## config.mk

```make
export PLATFORM = ihp-sg13g2
export DESIGN_NAME = inst_fetch_unit
export DESIGN_NICKNAME = d
export VERILOG_FILES = /design/src/rtl/inst_fetch_unit.sv
export SDC_FILE = /design/constraint.sdc
export NUM_CORES = 1
export LEC_CHECK = 0
export BUFFER_PORTS_ARGS = -buffer_cell sg13g2_buf_2
export CAP_MARGIN = 20
export CORE_MARGIN = 22
export CORE_UTILIZATION = 50
export CTS_CLUSTER_DIAMETER = 80
export DETAILED_ROUTE_END_ITERATION = 10
export GPL_TIMING_DRIVEN = 1
export PLACE_DENSITY = 0.87
export SLEW_MARGIN = 20
export SYNTH_ARGS = -nofsm -noshare
export SYNTH_HDL_FRONTEND = slang
export SYNTH_SLANG_ARGS = --single-unit
```

## constraint.sdc

```tcl
create_clock -name clk -period 3.5 [get_ports clk]
set_input_delay 0.175 -clock clk [delete_from_list [all_inputs] [get_ports clk]]
set_output_delay 0.175 -clock clk [all_outputs]
set_load 0.005 [all_outputs]
```

## src/rtl/inst_fetch_unit.sv

```systemverilog
// Instruction-fetch stage: owns the PC, addresses a combinational instruction
// ROM, buffers {pc, instr} pairs in a small FIFO and hands them to decode.
// A redirect flushes every buffered word and restarts fetching at the target.
module inst_fetch_unit #(
  parameter logic [31:0] RESET_PC   = 32'h0000_0000,
  parameter int          FIFO_DEPTH = 2
) (
  input  logic        clk,
  input  logic        reset,
  input  logic        fetch_en,
  output logic [31:0] instr_addr,
  input  logic [31:0] instr_data,
  input  logic        redirect_valid,
  input  logic [31:0] redirect_pc,
  output logic        out_valid,
  input  logic        out_ready,
  output logic [31:0] out_instr,
  output logic [31:0] out_pc
);

  localparam int PW = $clog2(FIFO_DEPTH);
  localparam logic [PW:0]   DEPTH_C = (PW + 1)'(FIFO_DEPTH);
  localparam logic [PW:0]   CNT_ONE = (PW + 1)'(1);
  localparam logic [PW-1:0] PTR_ONE = PW'(1);

  // Handshake: a word transfers to decode on any rising edge where
  // out_valid && out_ready. out_valid is a pure function of registered
  // occupancy, and while out_ready is low the head word and its PC hold.

  logic [31:0]   pc;
  logic [31:0]   mem_pc    [FIFO_DEPTH];
  logic [31:0]   mem_instr [FIFO_DEPTH];
  logic [PW-1:0] wr_ptr;
  logic [PW-1:0] rd_ptr;
  logic [PW:0]   count;
  logic          push;
  logic          pop;
  logic          unused_bits;

  // Targets are always word aligned; the low redirect bits are dropped.
  assign unused_bits = ^redirect_pc[1:0];

  assign instr_addr = pc;
  assign out_valid  = (count != '0);
  assign pop        = out_valid & out_ready;
  // A full FIFO still accepts a word when the head leaves in the same cycle.
  assign push       = fetch_en & ~redirect_valid & ((count < DEPTH_C) | pop);

  // Head presentation, forced to zero when nothing is buffered.
  always_comb begin
    out_instr = 32'h0;
    out_pc    = 32'h0;
    if (out_valid) begin
      out_instr = mem_instr[rd_ptr];
      out_pc    = mem_pc[rd_ptr];
    end
  end

  // PC, pointers and occupancy; reset beats redirect, redirect beats fetch.
  always_ff @(posedge clk) begin
    if (reset) begin
      pc     <= RESET_PC;
      wr_ptr <= '0;
      rd_ptr <= '0;
      count  <= '0;
    end else if (redirect_valid) begin
      pc     <= {redirect_pc[31:2], 2'b00};
      wr_ptr <= '0;
      rd_ptr <= '0;
      count  <= '0;
    end else begin
      if (push) begin
        pc     <= pc + 32'd4;
        wr_ptr <= wr_ptr + PTR_ONE;
      end
      if (pop) begin
        rd_ptr <= rd_ptr + PTR_ONE;
      end
      case ({push, pop})
        2'b10:   count <= count + CNT_ONE;
        2'b01:   count <= count - CNT_ONE;
        default: count <= count;
      endcase
    end
  end

  // Entry storage; contents are only observed while counted as occupied.
  always_ff @(posedge clk) begin
    if (!reset && !redirect_valid && push) begin
      mem_pc[wr_ptr]    <= instr_addr;
      mem_instr[wr_ptr] <= instr_data;
    end
  end

endmodule

```

==> impl_metrics.xml, run 1 <==
<?xml version="1.0" encoding="UTF-8"?>
<metrics>
  <group name="sta">
    <metric name="finalSetupViolCount" unit="">0</metric>
    <metric name="drv_fanout" unit="">1</metric>
    <metric name="relSlewSlack" unit="%">85.2</metric>
    <metric name="worst_clock_skew" unit="ps">7.47</metric>
    <metric name="tightest_slew" unit="ps">372</metric>
    <metric name="setup_total_negative_slack" unit="ps">0</metric>
    <metric name="hold_ws" unit="ps">19.9</metric>
    <metric name="drv_slew" unit="">0</metric>
    <metric name="fmax" unit="GHz">0.503</metric>
    <metric name="period_minus_slack" unit="ps">1990</metric>
    <metric name="finalHoldViolCount" unit="">0</metric>
    <metric name="fin_crit_sh" unit="%">56.8</metric>
    <metric name="grt_setup_unrepaired" unit="">false</metric>
  </group>
  <group name="cts">
    <metric name="cts-htree-levels" unit="">5</metric>
    <metric name="tritoncts" unit="">built</metric>
    <metric name="clkTransAtPathRegs" unit="ps">20</metric>
    <metric name="clock_latency_late_sink" unit="ps">370</metric>
    <metric name="cts_num_sinks" unit="">159</metric>
    <metric name="cts_buffers" unit="">49</metric>
    <metric name="ctsRootBufferMaster" unit="">buf_8</metric>
    <metric name="max-clock-path-buffers" unit="">3</metric>
  </group>
  <group name="setup_path">
    <metric name="cp_data_required_time" unit="ps">3320</metric>
    <metric name="launching_element_type_of_the_critical_path" unit="">flip-flop</metric>
    <metric name="crit_path_frequent_cell" unit="">buf_1</metric>
    <metric name="timing.critical_path.slowest_cell_delay" unit="ps">230</metric>
    <metric name="timing.rr.start" unit="">instr_addr[7]$_SDFFE_PP0P_</metric>
    <metric name="critical_path_buffers_and_inverters" unit="">7</metric>
    <metric name="critical_path.cell_chain" unit="">buf_1 &gt; buf_1 &gt; buf_1 &gt; buf_1 &gt; buf_1 &gt; buf_1 &gt; nand2b_1 &gt; a21oi_1 &gt; buf_2</metric>
    <metric name="timing.critical_path.to" unit="">out_pc[27]</metric>
    <metric name="critPathCaptureType" unit="">output port</metric>
    <metric name="timing.reg2reg.worst_path_depth" unit="">7</metric>
    <metric name="crit_cells" unit="">9</metric>
    <metric name="kind_of_cell_adding_the_most_delay_to_the_critical_path" unit="">buffers and inverters</metric>
    <metric name="cp.arrival" unit="ps">1810</metric>
    <metric name="critical_path.reg2reg.endpoint" unit="">instr_addr[13]$_SDFFE_PP0P_</metric>
    <metric name="r2r_slack" unit="ps">1740</metric>
    <metric name="crit_fanout" unit="">8</metric>
    <metric name="critical_path_class" unit="">reg2out</metric>
    <metric name="cp_slowest_cell" unit="">dfrbpq_1</metric>
  </group>
  <group name="grt">
    <metric name="antenna_found_initial" unit="">0</metric>
    <metric name="grt_overflow_total" unit="">0</metric>
    <metric name="grt_start_max_net_pins" unit="">17</metric>
    <metric name="grt_usage" unit="%">9.19</metric>
    <metric name="grt_first_pass_wirelength" unit="mm">47.7</metric>
    <metric name="grt_pass1_vias" unit="">6830</metric>
  </group>
  <group name="placed_design">
    <metric name="place_area" unit="sq um">16800</metric>
    <metric name="detailed_place_hpwl" unit="mm">22.6</metric>
    <metric name="portBuffers" unit="">159</metric>
    <metric name="place_congestion" unit="">0.575</metric>
  </group>
  <group name="floorplanning">
    <metric name="core" unit="sq um">28100</metric>
    <metric name="taps" unit="">0</metric>
    <metric name="floorplan.initialDensity" unit="%">51.1</metric>
    <metric name="dieArea" unit="sq um">45500</metric>
    <metric name="design.portCount" unit="">166</metric>
    <metric name="die-height" unit="um">213</metric>
    <metric name="rows" unit="">44</metric>
    <metric name="die_width" unit="um">213</metric>
  </group>
  <group name="synthesis">
    <metric name="ys_seq_area_share" unit="%">54.3</metric>
    <metric name="synth.lib_cells_used.distinct" unit="">37</metric>
    <metric name="dominantRegCellSynth" unit="">dfrbpq_1</metric>
    <metric name="synth.cell_area" unit="sq um">14300</metric>
    <metric name="netlist_instances" unit="">764</metric>
    <metric name="synthesis_stage_register_bit_count" unit="">159</metric>
    <metric name="syn-mean-instance-area" unit="sq um">18.8</metric>
    <metric name="synth-warning-count" unit="">1</metric>
  </group>
  <group name="routing">
    <metric name="detailedRoute.firstPassIterationCount" unit="">4</metric>
    <metric name="dr_total_vias" unit="">6489</metric>
    <metric name="drt-total-wl" unit="mm">31.5</metric>
    <metric name="avg_wl_per_cell" unit="um">26.6</metric>
    <metric name="vias_per_cell" unit="">5.48</metric>
    <metric name="dr.first_iter.drc_count" unit="">330</metric>
    <metric name="number_of_nets_with_antenna_violations_after_routing" unit="">0</metric>
    <metric name="drt_drc_violations_left" unit="">0</metric>
  </group>
  <group name="cells_and_area">
    <metric name="postLayoutCellArea" unit="sq um">19100</metric>
    <metric name="layout.filler_cells" unit="">1254</metric>
    <metric name="final_layout_size_suffix_gt1_share" unit="%">18.5</metric>
    <metric name="final_nets" unit="">1254</metric>
    <metric name="insertedDiodeCount" unit="">0</metric>
    <metric name="finalCoreUtilization" unit="%">68.1</metric>
    <metric name="areaGrowthSynthToFinish" unit="%">33.3</metric>
  </group>
  <group name="power_and_ir_drop">
    <metric name="peak_supply_drop" unit="V">0.00362</metric>
    <metric name="seq_pwr_share" unit="%">55.1</metric>
    <metric name="powerDensity" unit="nW/um^2">278</metric>
    <metric name="switching_power_as_a_share_of_total_power" unit="%">17.1</metric>
    <metric name="p_int" unit="mW">4.41</metric>
    <metric name="power.share.clock" unit="%">37.0</metric>
    <metric name="power_leakage" unit="nW">713</metric>
    <metric name="power.switching" unit="mW">0.908</metric>
    <metric name="power_frac_comb" unit="%">7.9</metric>
  </group>
  <group name="run_status">
    <metric name="outcome" unit="">finished with violations</metric>
    <metric name="violated_checks" unit="">fanout limit</metric>
  </group>
  <group name="job">
    <metric name="max_cap_violations" unit="">0</metric>
  </group>
  <group name="hold_path">
    <metric name="worstHoldPathType" unit="">in2reg</metric>
  </group>
</metrics>
[registers in the layout, summed over array words and instances, names as in the netlist, named ones only]
register    count
rd_ptr          1
count           2
wr_ptr          1
mem_instr      64
mem_pc         60
instr_addr     30
[final cells by class]
type	count	area [sq um]	area share, %
Clock buffer	49	1500	7.86
Timing Repair Buffer	278	2760	14.4
Sequential cell	159	7790	40.7
Tie cell	163	1180	6.18
Clock inverter	1	5.44	0.0285
Inverter	16	87.1	0.455
Multi-Input combinational cell	518	5800	30.3
[power by group through the flow]
stage                     registers (mW)  logic [mW]  clock network (mW)
final                               2.93       0.423                1.97
after global routing                2.95       0.467                2.06
after CTS                           2.93       0.409                1.98
after detailed placement            2.95       0.371                   0
after global placement              2.94       0.357                   0
after floorplan                     2.90       0.268                   0
[worst register-to-register path, stage by stage, from the launching register on]
cell           delay [ps]
dfrbpq_1              250
and4_1                260
nand4_1               210
buf_1                 220
o21ai_1               120
a21o_1                130
a21oi_1                60
dlygate4sd3_1         390
[synth_stat cells (2+ instances only)]
cell	n	area, sq um
a21oi_1	87	789
a221oi_1	3	43.5
and2_1	9	81.6
and3_1	5	63.5
and4_1	6	87.1
buf_1	41	298
buf_2	14	127
buf_4	11	160
buf_8	3	70.8
dfrbpq_1	159	7790
inv_1	16	87.1
mux2_1	109	1980
nand2_1	100	726
nand2b_1	65	590
nand3_1	10	90.7
nand4_1	15	163
nor2_1	10	72.6
nor2_2	2	21.8
nor2b_1	2	18.1
nor3_1	10	90.7
nor4_1	7	76.2
nor4_2	4	87.1
o21ai_1	41	372
or2_1	2	18.1
or2_2	2	21.8
or4_1	2	29.0
xnor2_1	17	247
xor2_1	3	43.5
[layout by cell type (no fill, tap or decap), types with 4 or more instances in the layout]
cell	n
dfrbpq_1	159
tiehi	159
buf_2	159
mux2_1	109
nand2_1	100
a21oi_1	87
buf_1	69
nand2b_1	65
dlygate4sd3_1	50
o21ai_1	41
buf_8	33
inv_1	17
xnor2_1	17
buf_16	16
nand4_1	15
nor2_1	10
nor3_1	10
nand3_1	10
and2_1	9
nor4_1	7
and4_1	6
and3_1	5
nor4_2	4
tielo	4
[kinds of logic (layout without fill, tap and decap cells)]
family	count (synthesis)	after routing	share of synthesized area [%]
flops	159	159	54.3
buf+inv	85	344	5.17
compound gates	133	133	8.56
other cells	2	163	0.101
simple gates	256	256	16.1
mux	109	109	13.8
xor+xnor	20	20	2.02
[per-layer routing]
layer   vias up  wire, um  global-route usage (%)
Metal5        -         0                       0
Metal4        0       936                   0.334
Metal3      144     14000                    14.5
Metal2     2920     16600                    22.9
Metal1     3425         -                       -
[per-stage QoR]
| stage | worst slack [ps] | power, mW | instances |
|---|---|---|---|
| after floorplan | 2290 | 3.17 | 925 |
| after global placement | 1800 | 3.29 | 1084 |
| after detailed placement | 1760 | 3.32 | 1084 |
| after CTS | 1470 | 5.32 | 1179 |
| after global routing | 1310 | 5.48 | 1184 |
| final | 1510 | 5.32 | 1184 |
[how the worst min path moves through the flow]
stage	end	start	slack, ps	depth (start not counted)
global placement	mem_pc[1][10]$_DFFE_PP_	mem_pc[1][10]$_DFFE_PP_	270	2
floorplan	mem_pc[1][10]$_DFFE_PP_	mem_pc[1][10]$_DFFE_PP_	260	2
detailed placement	mem_pc[1][9]$_DFFE_PP_	mem_pc[1][9]$_DFFE_PP_	280	2
finish	instr_addr[12]$_SDFFE_PP0P_	redirect_pc[12]	20	3
CTS	instr_addr[16]$_SDFFE_PP0P_	redirect_pc[16]	0.2	3
global route	instr_addr[12]$_SDFFE_PP0P_	redirect_pc[12]	7	3
[timing repair]
action,4_1_cts,5_1_grt
setup buffers,0,0
hold buffers,45,5
gates resized for setup,0,0
hold endpoints to repair,61,6
(Power assumes the default switching activity.)
==> inputs of run 2 (changes only) <==
Settings changed: PLACE_DENSITY 0.87 to 0.9.
Clock period 3.5 ns to 1.7 ns, I/O delays scaled along.
==> run 2 against run 1 <==
The run still ends with fanout limit unresolved. First-iteration DRC count rose by 35%. Cell count rose by 2.6%. Core utilization rose by 1.4 points. Combinational power rose by 120%. Via count rose by 4.8%. Global-route usage rose by 0.46 points. Final area rose by 2.0%. Count of clock-buffer cells in the layout did not move. Register-to-register slack got worse by 1600 ps.
==> impl_metrics.xml, run 2 (synthesized netlist as in run 1, its figures left out) <==
<?xml version="1.0" encoding="UTF-8"?>
<metrics>
  <group name="sta">
    <metric name="relSlewSlack" unit="%">86.7</metric>
    <metric name="grt_setup_unrepaired" unit="">false</metric>
    <metric name="hold_ws" unit="ps">23.0</metric>
    <metric name="finalSetupViolCount" unit="">0</metric>
    <metric name="period_minus_slack" unit="ps">1570</metric>
    <metric name="setup_total_negative_slack" unit="ps">0</metric>
    <metric name="finalHoldViolCount" unit="">0</metric>
    <metric name="fin_crit_sh" unit="%">92.3</metric>
    <metric name="tightest_slew" unit="ps">334</metric>
    <metric name="drv_fanout" unit="">1</metric>
    <metric name="final_ws_setup" unit="ps">131</metric>
    <metric name="drv_slew" unit="">0</metric>
    <metric name="fmax" unit="GHz">0.637</metric>
    <metric name="worst_clock_skew" unit="ps">7.15</metric>
  </group>
  <group name="setup_path">
    <metric name="critical_path_buffers_and_inverters" unit="">4</metric>
    <metric name="critical_path.cell_chain" unit="">buf_2 &gt; buf_1 &gt; buf_1 &gt; nand2b_1 &gt; a21oi_1 &gt; buf_2</metric>
    <metric name="critPathCaptureType" unit="">output port</metric>
    <metric name="crit_fanout" unit="">8</metric>
    <metric name="r2r_slack" unit="ps">180</metric>
    <metric name="cp.arrival" unit="ps">1480</metric>
    <metric name="critical_path.reg2reg.endpoint" unit="">instr_addr[23]$_SDFFE_PP0P_</metric>
    <metric name="cp_data_required_time" unit="ps">1620</metric>
    <metric name="timing.rr.start" unit="">instr_addr[5]$_SDFFE_PP0P_</metric>
    <metric name="critical_path_class" unit="">reg2out</metric>
    <metric name="timing.critical_path.slowest_cell_delay" unit="ps">270</metric>
    <metric name="kind_of_cell_adding_the_most_delay_to_the_critical_path" unit="">buffers and inverters</metric>
    <metric name="launching_element_type_of_the_critical_path" unit="">flip-flop</metric>
    <metric name="cp_slowest_cell" unit="">dfrbpq_1</metric>
    <metric name="timing.reg2reg.worst_path_depth" unit="">6</metric>
  </group>
  <group name="hold_path">
    <metric name="worstHoldPathType" unit="">in2reg</metric>
    <metric name="hold_path_startpoint" unit="">out_ready</metric>
    <metric name="worstHoldEndpoint" unit="">count[0]$_SDFFE_PP0P_</metric>
    <metric name="hold_depth" unit="">3</metric>
  </group>
  <group name="power_and_ir_drop">
    <metric name="powerDensity" unit="nW/um^2">562</metric>
    <metric name="power.share.clock" unit="%">36.7</metric>
    <metric name="p_int" unit="mW">9.11</metric>
    <metric name="seq_pwr_share" unit="%">54.9</metric>
    <metric name="switching_power_as_a_share_of_total_power" unit="%">17.0</metric>
    <metric name="power_frac_comb" unit="%">8.4</metric>
    <metric name="peak_supply_drop" unit="V">0.00539</metric>
    <metric name="power_leakage" unit="nW">706</metric>
    <metric name="power.switching" unit="mW">1.87</metric>
  </group>
  <group name="routing">
    <metric name="avg_wl_per_cell" unit="um">27.2</metric>
    <metric name="drt-total-wl" unit="mm">33.0</metric>
    <metric name="number_of_nets_with_antenna_violations_after_routing" unit="">0</metric>
    <metric name="dr_total_vias" unit="">6799</metric>
    <metric name="vias_per_cell" unit="">5.60</metric>
    <metric name="drt_drc_violations_left" unit="">0</metric>
    <metric name="detailedRoute.firstPassIterationCount" unit="">5</metric>
    <metric name="dr.first_iter.drc_count" unit="">446</metric>
  </group>
  <group name="cts">
    <metric name="cts_setup_buffers" unit="">0</metric>
    <metric name="cts_buffers" unit="">49</metric>
    <metric name="cts_num_sinks" unit="">159</metric>
    <metric name="clkTransAtPathRegs" unit="ps">30</metric>
    <metric name="ctsRootBufferMaster" unit="">buf_8</metric>
    <metric name="tritoncts" unit="">built</metric>
    <metric name="clock_latency_late_sink" unit="ps">370</metric>
    <metric name="max-clock-path-buffers" unit="">3</metric>
    <metric name="cts-htree-levels" unit="">5</metric>
  </group>
  <group name="grt">
    <metric name="grt_usage" unit="%">9.65</metric>
    <metric name="antenna_found_initial" unit="">0</metric>
    <metric name="grt_overflow_total" unit="">0</metric>
    <metric name="grt_start_max_net_pins" unit="">17</metric>
    <metric name="grt_first_pass_wirelength" unit="mm">49.9</metric>
    <metric name="grt_pass1_vias" unit="">6985</metric>
  </group>
  <group name="cells_and_area">
    <metric name="areaGrowthSynthToFinish" unit="%">36.0</metric>
    <metric name="insertedDiodeCount" unit="">0</metric>
    <metric name="flip_flop_count_of_the_largest_register_all_copies_and_words_added" unit="">64</metric>
    <metric name="final_common_cell" unit="">buf_2</metric>
    <metric name="final_layout_size_suffix_gt1_share" unit="%">18.7</metric>
    <metric name="commonest_non_fill_non_tap_cells_in_the_layout" unit="">167 x buf_2, 159 x dfrbpq_1, 159 x tiehi</metric>
    <metric name="max_flop_register" unit="">mem_instr</metric>
    <metric name="finalCoreUtilization" unit="%">69.4</metric>
    <metric name="final_nets" unit="">1285</metric>
  </group>
  <group name="floorplanning">
    <metric name="rows" unit="">44</metric>
    <metric name="design.portCount" unit="">166</metric>
    <metric name="taps" unit="">0</metric>
    <metric name="core" unit="sq um">28100</metric>
    <metric name="floorplan.initialDensity" unit="%">51.1</metric>
    <metric name="die-height" unit="um">213</metric>
    <metric name="dieArea" unit="sq um">45500</metric>
    <metric name="die_width" unit="um">213</metric>
  </group>
  <group name="run_status">
    <metric name="violated_checks" unit="">fanout limit</metric>
    <metric name="outcome" unit="">finished with violations</metric>
  </group>
  <group name="placed_design">
    <metric name="detailed_place_hpwl" unit="mm">23.3</metric>
    <metric name="portBuffers" unit="">159</metric>
    <metric name="place_worst_setup_slack" unit="ps">211</metric>
    <metric name="place_congestion" unit="">0.563</metric>
  </group>
  <group name="job">
    <metric name="max_cap_violations" unit="">0</metric>
  </group>
</metrics>
run 2: how the worst max path moves through the flow:
stage,from,endpoint,slack (ps),cells after the start
final,flip-flop,out_instr[7],130,6
after global routing,flip-flop,out_instr[12],6,6
after CTS,flip-flop,out_instr[12],140,6
after detailed placement,instr_addr[5]$_SDFFE_PP0P_,instr_addr[23]$_SDFFE_PP0P_,210,6
after global placement,instr_addr[5]$_SDFFE_PP0P_,instr_addr[21]$_SDFFE_PP0P_,260,6
after floorplan,instr_addr[5]$_SDFFE_PP0P_,instr_addr[28]$_SDFFE_PP0P_,490,7
run 2: worst min-delay path: stages:
cell     delay, ps
buf_2           90
o21ai_1        110
a21oi_1         60
run 2: cell type report:
| cell class | count | area [sq um] |
|---|---|---|
| tie | 163 | 1180 |
| fill | 1186 | 8590 |
| clock inverter | 1 | 5.44 |
| inverter | 16 | 87.1 |
| sequential | 159 | 7790 |
| timing repair buffer | 309 | 3140 |
| multi-input combinational | 518 | 5800 |
| clock buffer | 49 | 1500 |
run 2: timing repair:
action                                 4_1_cts  5_1_grt
hold buffers                                66        0
endpoints found under the hold margin       99        0
gates resized for setup                      0        1
setup endpoints to repair                    0        8
run 2: through the flow:
step                      power, mW  instances  cell area, sq um
final                          11.0       1215             19500
after global routing           11.3       1215             19500
after global placement         6.79       1099             16900
after floorplan                6.53        925             15500
after CTS                      11.0       1215             19500
after detailed placement       6.85       1099             16900
run 2: metal layers:
layer	vias to the layer above	wire, um	GRT usage, %
Metal5	-	5	0
Metal2	3128	18000	25.3
Metal3	185	14000	14.3
Metal1	3484	-	-
Metal4	2	1020	0.216
run 2: power by group through the flow:
stage                     Clock [mW]  Combinational (mW)  Sequential [mW]
final                           4.03               0.918             6.03
after global routing            4.24                1.01             6.07
after CTS                       4.06               0.892             6.03
after detailed placement           0               0.783             6.06
after global placement             0               0.752             6.04
after floorplan                    0               0.552             5.97
==> inputs of run 3 (changes only) <==
Clock period 1.7 ns to 1.3 ns, I/O delays scaled along.
==> run 3 against run 2 <==
The run still ends with fanout limit unresolved. Core utilization increased by 2.2 points. Routed wire length rose by 8.1%. Die area unchanged. Power up 32%. Sequential share of layout area fell by 1.2 points. Register-to-register slack worse by 110 ps. Largest cell class unchanged.
==> impl_metrics.xml, run 3 (synthesized netlist as in run 1, its figures left out) <==
<?xml version="1.0" encoding="UTF-8"?>
<metrics>
  <group name="cts">
    <metric name="ctsRootBufferMaster" unit="">buf_8</metric>
    <metric name="clkTransAtPathRegs" unit="ps">30</metric>
    <metric name="tritoncts" unit="">built</metric>
    <metric name="cts_buffers" unit="">49</metric>
    <metric name="max-clock-path-buffers" unit="">3</metric>
    <metric name="cts_num_sinks" unit="">159</metric>
    <metric name="clock_latency_late_sink" unit="ps">370</metric>
    <metric name="cts-htree-levels" unit="">5</metric>
  </group>
  <group name="sta">
    <metric name="finalHoldViolCount" unit="">0</metric>
    <metric name="relSlewSlack" unit="%">90.0</metric>
    <metric name="fmax" unit="GHz">0.784</metric>
    <metric name="tightest_slew" unit="ps">252</metric>
    <metric name="final_ws_setup" unit="ps">25.0</metric>
    <metric name="finalSetupViolCount" unit="">0</metric>
    <metric name="fin_crit_sh" unit="%">98.1</metric>
    <metric name="period_minus_slack" unit="ps">1280</metric>
    <metric name="worst_clock_skew" unit="ps">4.98</metric>
    <metric name="drv_fanout" unit="">1</metric>
    <metric name="hold_ws" unit="ps">73.2</metric>
    <metric name="drv_slew" unit="">0</metric>
  </group>
  <group name="setup_path">
    <metric name="launching_element_type_of_the_critical_path" unit="">flip-flop</metric>
    <metric name="critPathCaptureType" unit="">output port</metric>
    <metric name="cp_slowest_cell" unit="">dfrbpq_2</metric>
    <metric name="critical_path_class" unit="">reg2out</metric>
    <metric name="crit_fanout" unit="">8</metric>
    <metric name="kind_of_cell_adding_the_most_delay_to_the_critical_path" unit="">buffers and inverters</metric>
    <metric name="timing.critical_path.slowest_cell_delay" unit="ps">210</metric>
    <metric name="cp.arrival" unit="ps">1210</metric>
    <metric name="critical_path_buffers_and_inverters" unit="">4</metric>
    <metric name="cp_data_required_time" unit="ps">1240</metric>
    <metric name="critical_path.cell_chain" unit="">buf_8 &gt; buf_8 &gt; buf_2 &gt; nand2b_1 &gt; a21oi_1 &gt; buf_2</metric>
  </group>
  <group name="placed_design">
    <metric name="place_worst_setup_slack" unit="ps">16.2</metric>
    <metric name="place_area" unit="sq um">17200</metric>
    <metric name="place_congestion" unit="">0.566</metric>
    <metric name="portBuffers" unit="">159</metric>
    <metric name="place_inst" unit="">1121</metric>
    <metric name="detailed_place_hpwl" unit="mm">23.8</metric>
  </group>
  <group name="cells_and_area">
    <metric name="layout.filler_cells" unit="">1123</metric>
    <metric name="final-instance-count-excl-fill" unit="">1255</metric>
    <metric name="flip_flop_count_of_the_largest_register_all_copies_and_words_added" unit="">64</metric>
    <metric name="postLayoutCellArea" unit="sq um">20100</metric>
    <metric name="final_common_cell" unit="">buf_2</metric>
    <metric name="areaGrowthSynthToFinish" unit="%">40.3</metric>
    <metric name="final_layout_size_suffix_gt1_share" unit="%">22.9</metric>
    <metric name="commonest_non_fill_non_tap_cells_in_the_layout" unit="">187 x buf_2, 159 x tiehi, 155 x dfrbpq_1</metric>
    <metric name="max_flop_register" unit="">mem_instr</metric>
    <metric name="insertedDiodeCount" unit="">0</metric>
    <metric name="final_nets" unit="">1325</metric>
  </group>
  <group name="routing">
    <metric name="dr_total_vias" unit="">7186</metric>
    <metric name="detailedRoute.firstPassIterationCount" unit="">5</metric>
    <metric name="avg_wl_per_cell" unit="um">28.4</metric>
    <metric name="drt_drc_violations_left" unit="">0</metric>
    <metric name="vias_per_cell" unit="">5.73</metric>
    <metric name="drt-total-wl" unit="mm">35.6</metric>
    <metric name="dr.first_iter.drc_count" unit="">399</metric>
    <metric name="number_of_nets_with_antenna_violations_after_routing" unit="">0</metric>
  </group>
  <group name="grt">
    <metric name="grt_overflow_total" unit="">0</metric>
    <metric name="grt_first_pass_wirelength" unit="mm">52.2</metric>
    <metric name="antenna_found_initial" unit="">0</metric>
    <metric name="grt_pass1_vias" unit="">7070</metric>
    <metric name="grt_usage" unit="%">10.2</metric>
    <metric name="grt_start_max_net_pins" unit="">17</metric>
  </group>
  <group name="power_and_ir_drop">
    <metric name="peak_supply_drop" unit="V">0.00873</metric>
    <metric name="powerDensity" unit="nW/um^2">719</metric>
    <metric name="power_leakage" unit="nW">685</metric>
  </group>
  <group name="job">
    <metric name="max_cap_violations" unit="">0</metric>
  </group>
  <group name="hold_path">
    <metric name="worstHoldPathType" unit="">in2reg</metric>
  </group>
  <group name="floorplanning">
    <metric name="rows" unit="">44</metric>
    <metric name="die_width" unit="um">213</metric>
    <metric name="floorplan.initialDensity" unit="%">51.1</metric>
    <metric name="die-height" unit="um">213</metric>
    <metric name="dieArea" unit="sq um">45500</metric>
    <metric name="core" unit="sq um">28100</metric>
    <metric name="design.portCount" unit="">166</metric>
    <metric name="taps" unit="">0</metric>
  </group>
  <group name="run_status">
    <metric name="violated_checks" unit="">fanout limit</metric>
    <metric name="outcome" unit="">finished with violations</metric>
  </group>
</metrics>
-- run 3: metal layers --
| metal | routed length, um | up-vias | GRT usage [%] |
|---|---|---|---|
| Metal1 | - | 3552 | - |
| Metal2 | 19000 | 3263 | 27.4 |
| Metal3 | 14300 | 369 | 14.3 |
| Metal4 | 2360 | 2 | 0.846 |
| Metal5 | 12 | - | 0 |
-- run 3: cell type report --
cell class | instances | area, sq um | area share [%]
tie cells | 163 | 1180 | 5.88
clock inverters | 1 | 5.44 | 0.0270
flip-flops and latches | 159 | 7800 | 38.7
repair buffers | 349 | 3650 | 18.1
multi-input cells | 518 | 5910 | 29.3
clock buffers | 49 | 1500 | 7.47
inverters | 16 | 87.1 | 0.433
-- run 3: worst paths after layout --
path         slack, ps  depth (start not counted)                       start                         end
min                 70                          5                    fetch_en  instr_addr[8]$_SDFFE_PP0P_
max reg2reg         70                          6  instr_addr[2]$_SDFFE_PP0P_  instr_addr[7]$_SDFFE_PP0P_
min reg2reg        290                          2     mem_pc[0][13]$_DFFE_PP_     mem_pc[0][13]$_DFFE_PP_
max                 20                          6                   flip-flop               out_instr[13]
-- run 3: what timing repair did --
| action | in CTS | in global routing |
|---|---|---|
| pin swaps | 0 | 5 |
| endpoints found under the hold margin | 99 | 0 |
| hold buffers | 69 | 0 |
| endpoints found under the setup margin | 55 | 67 |
| setup buffers | 3 | 12 |
| resized for setup | 11 | 42 |
-- run 3: stage by stage --
step | utilization, % | power, mW | setup TNS (ps)
after CTS | 70.7 | 14.4 | 0
after detailed placement | 61.1 | 8.98 | 0
after global routing | 71.6 | 14.9 | -184
final | 71.6 | 14.5 | 0
after floorplan | - | 8.53 | 0
after global placement | 61.1 | 8.90 | 0
-- run 3: worst min-delay path, stage by stage --
cell	delay (ps)
buf_2	100
nand4_1	60
xnor2_1	70
nand2_1	40
a21oi_1	60
-- run 3: power by group --
group	internal [mW]	switching, mW
sequential	7.58	0.291
combinational	0.721	0.580
clock	3.65	1.65
total	11.9	2.53
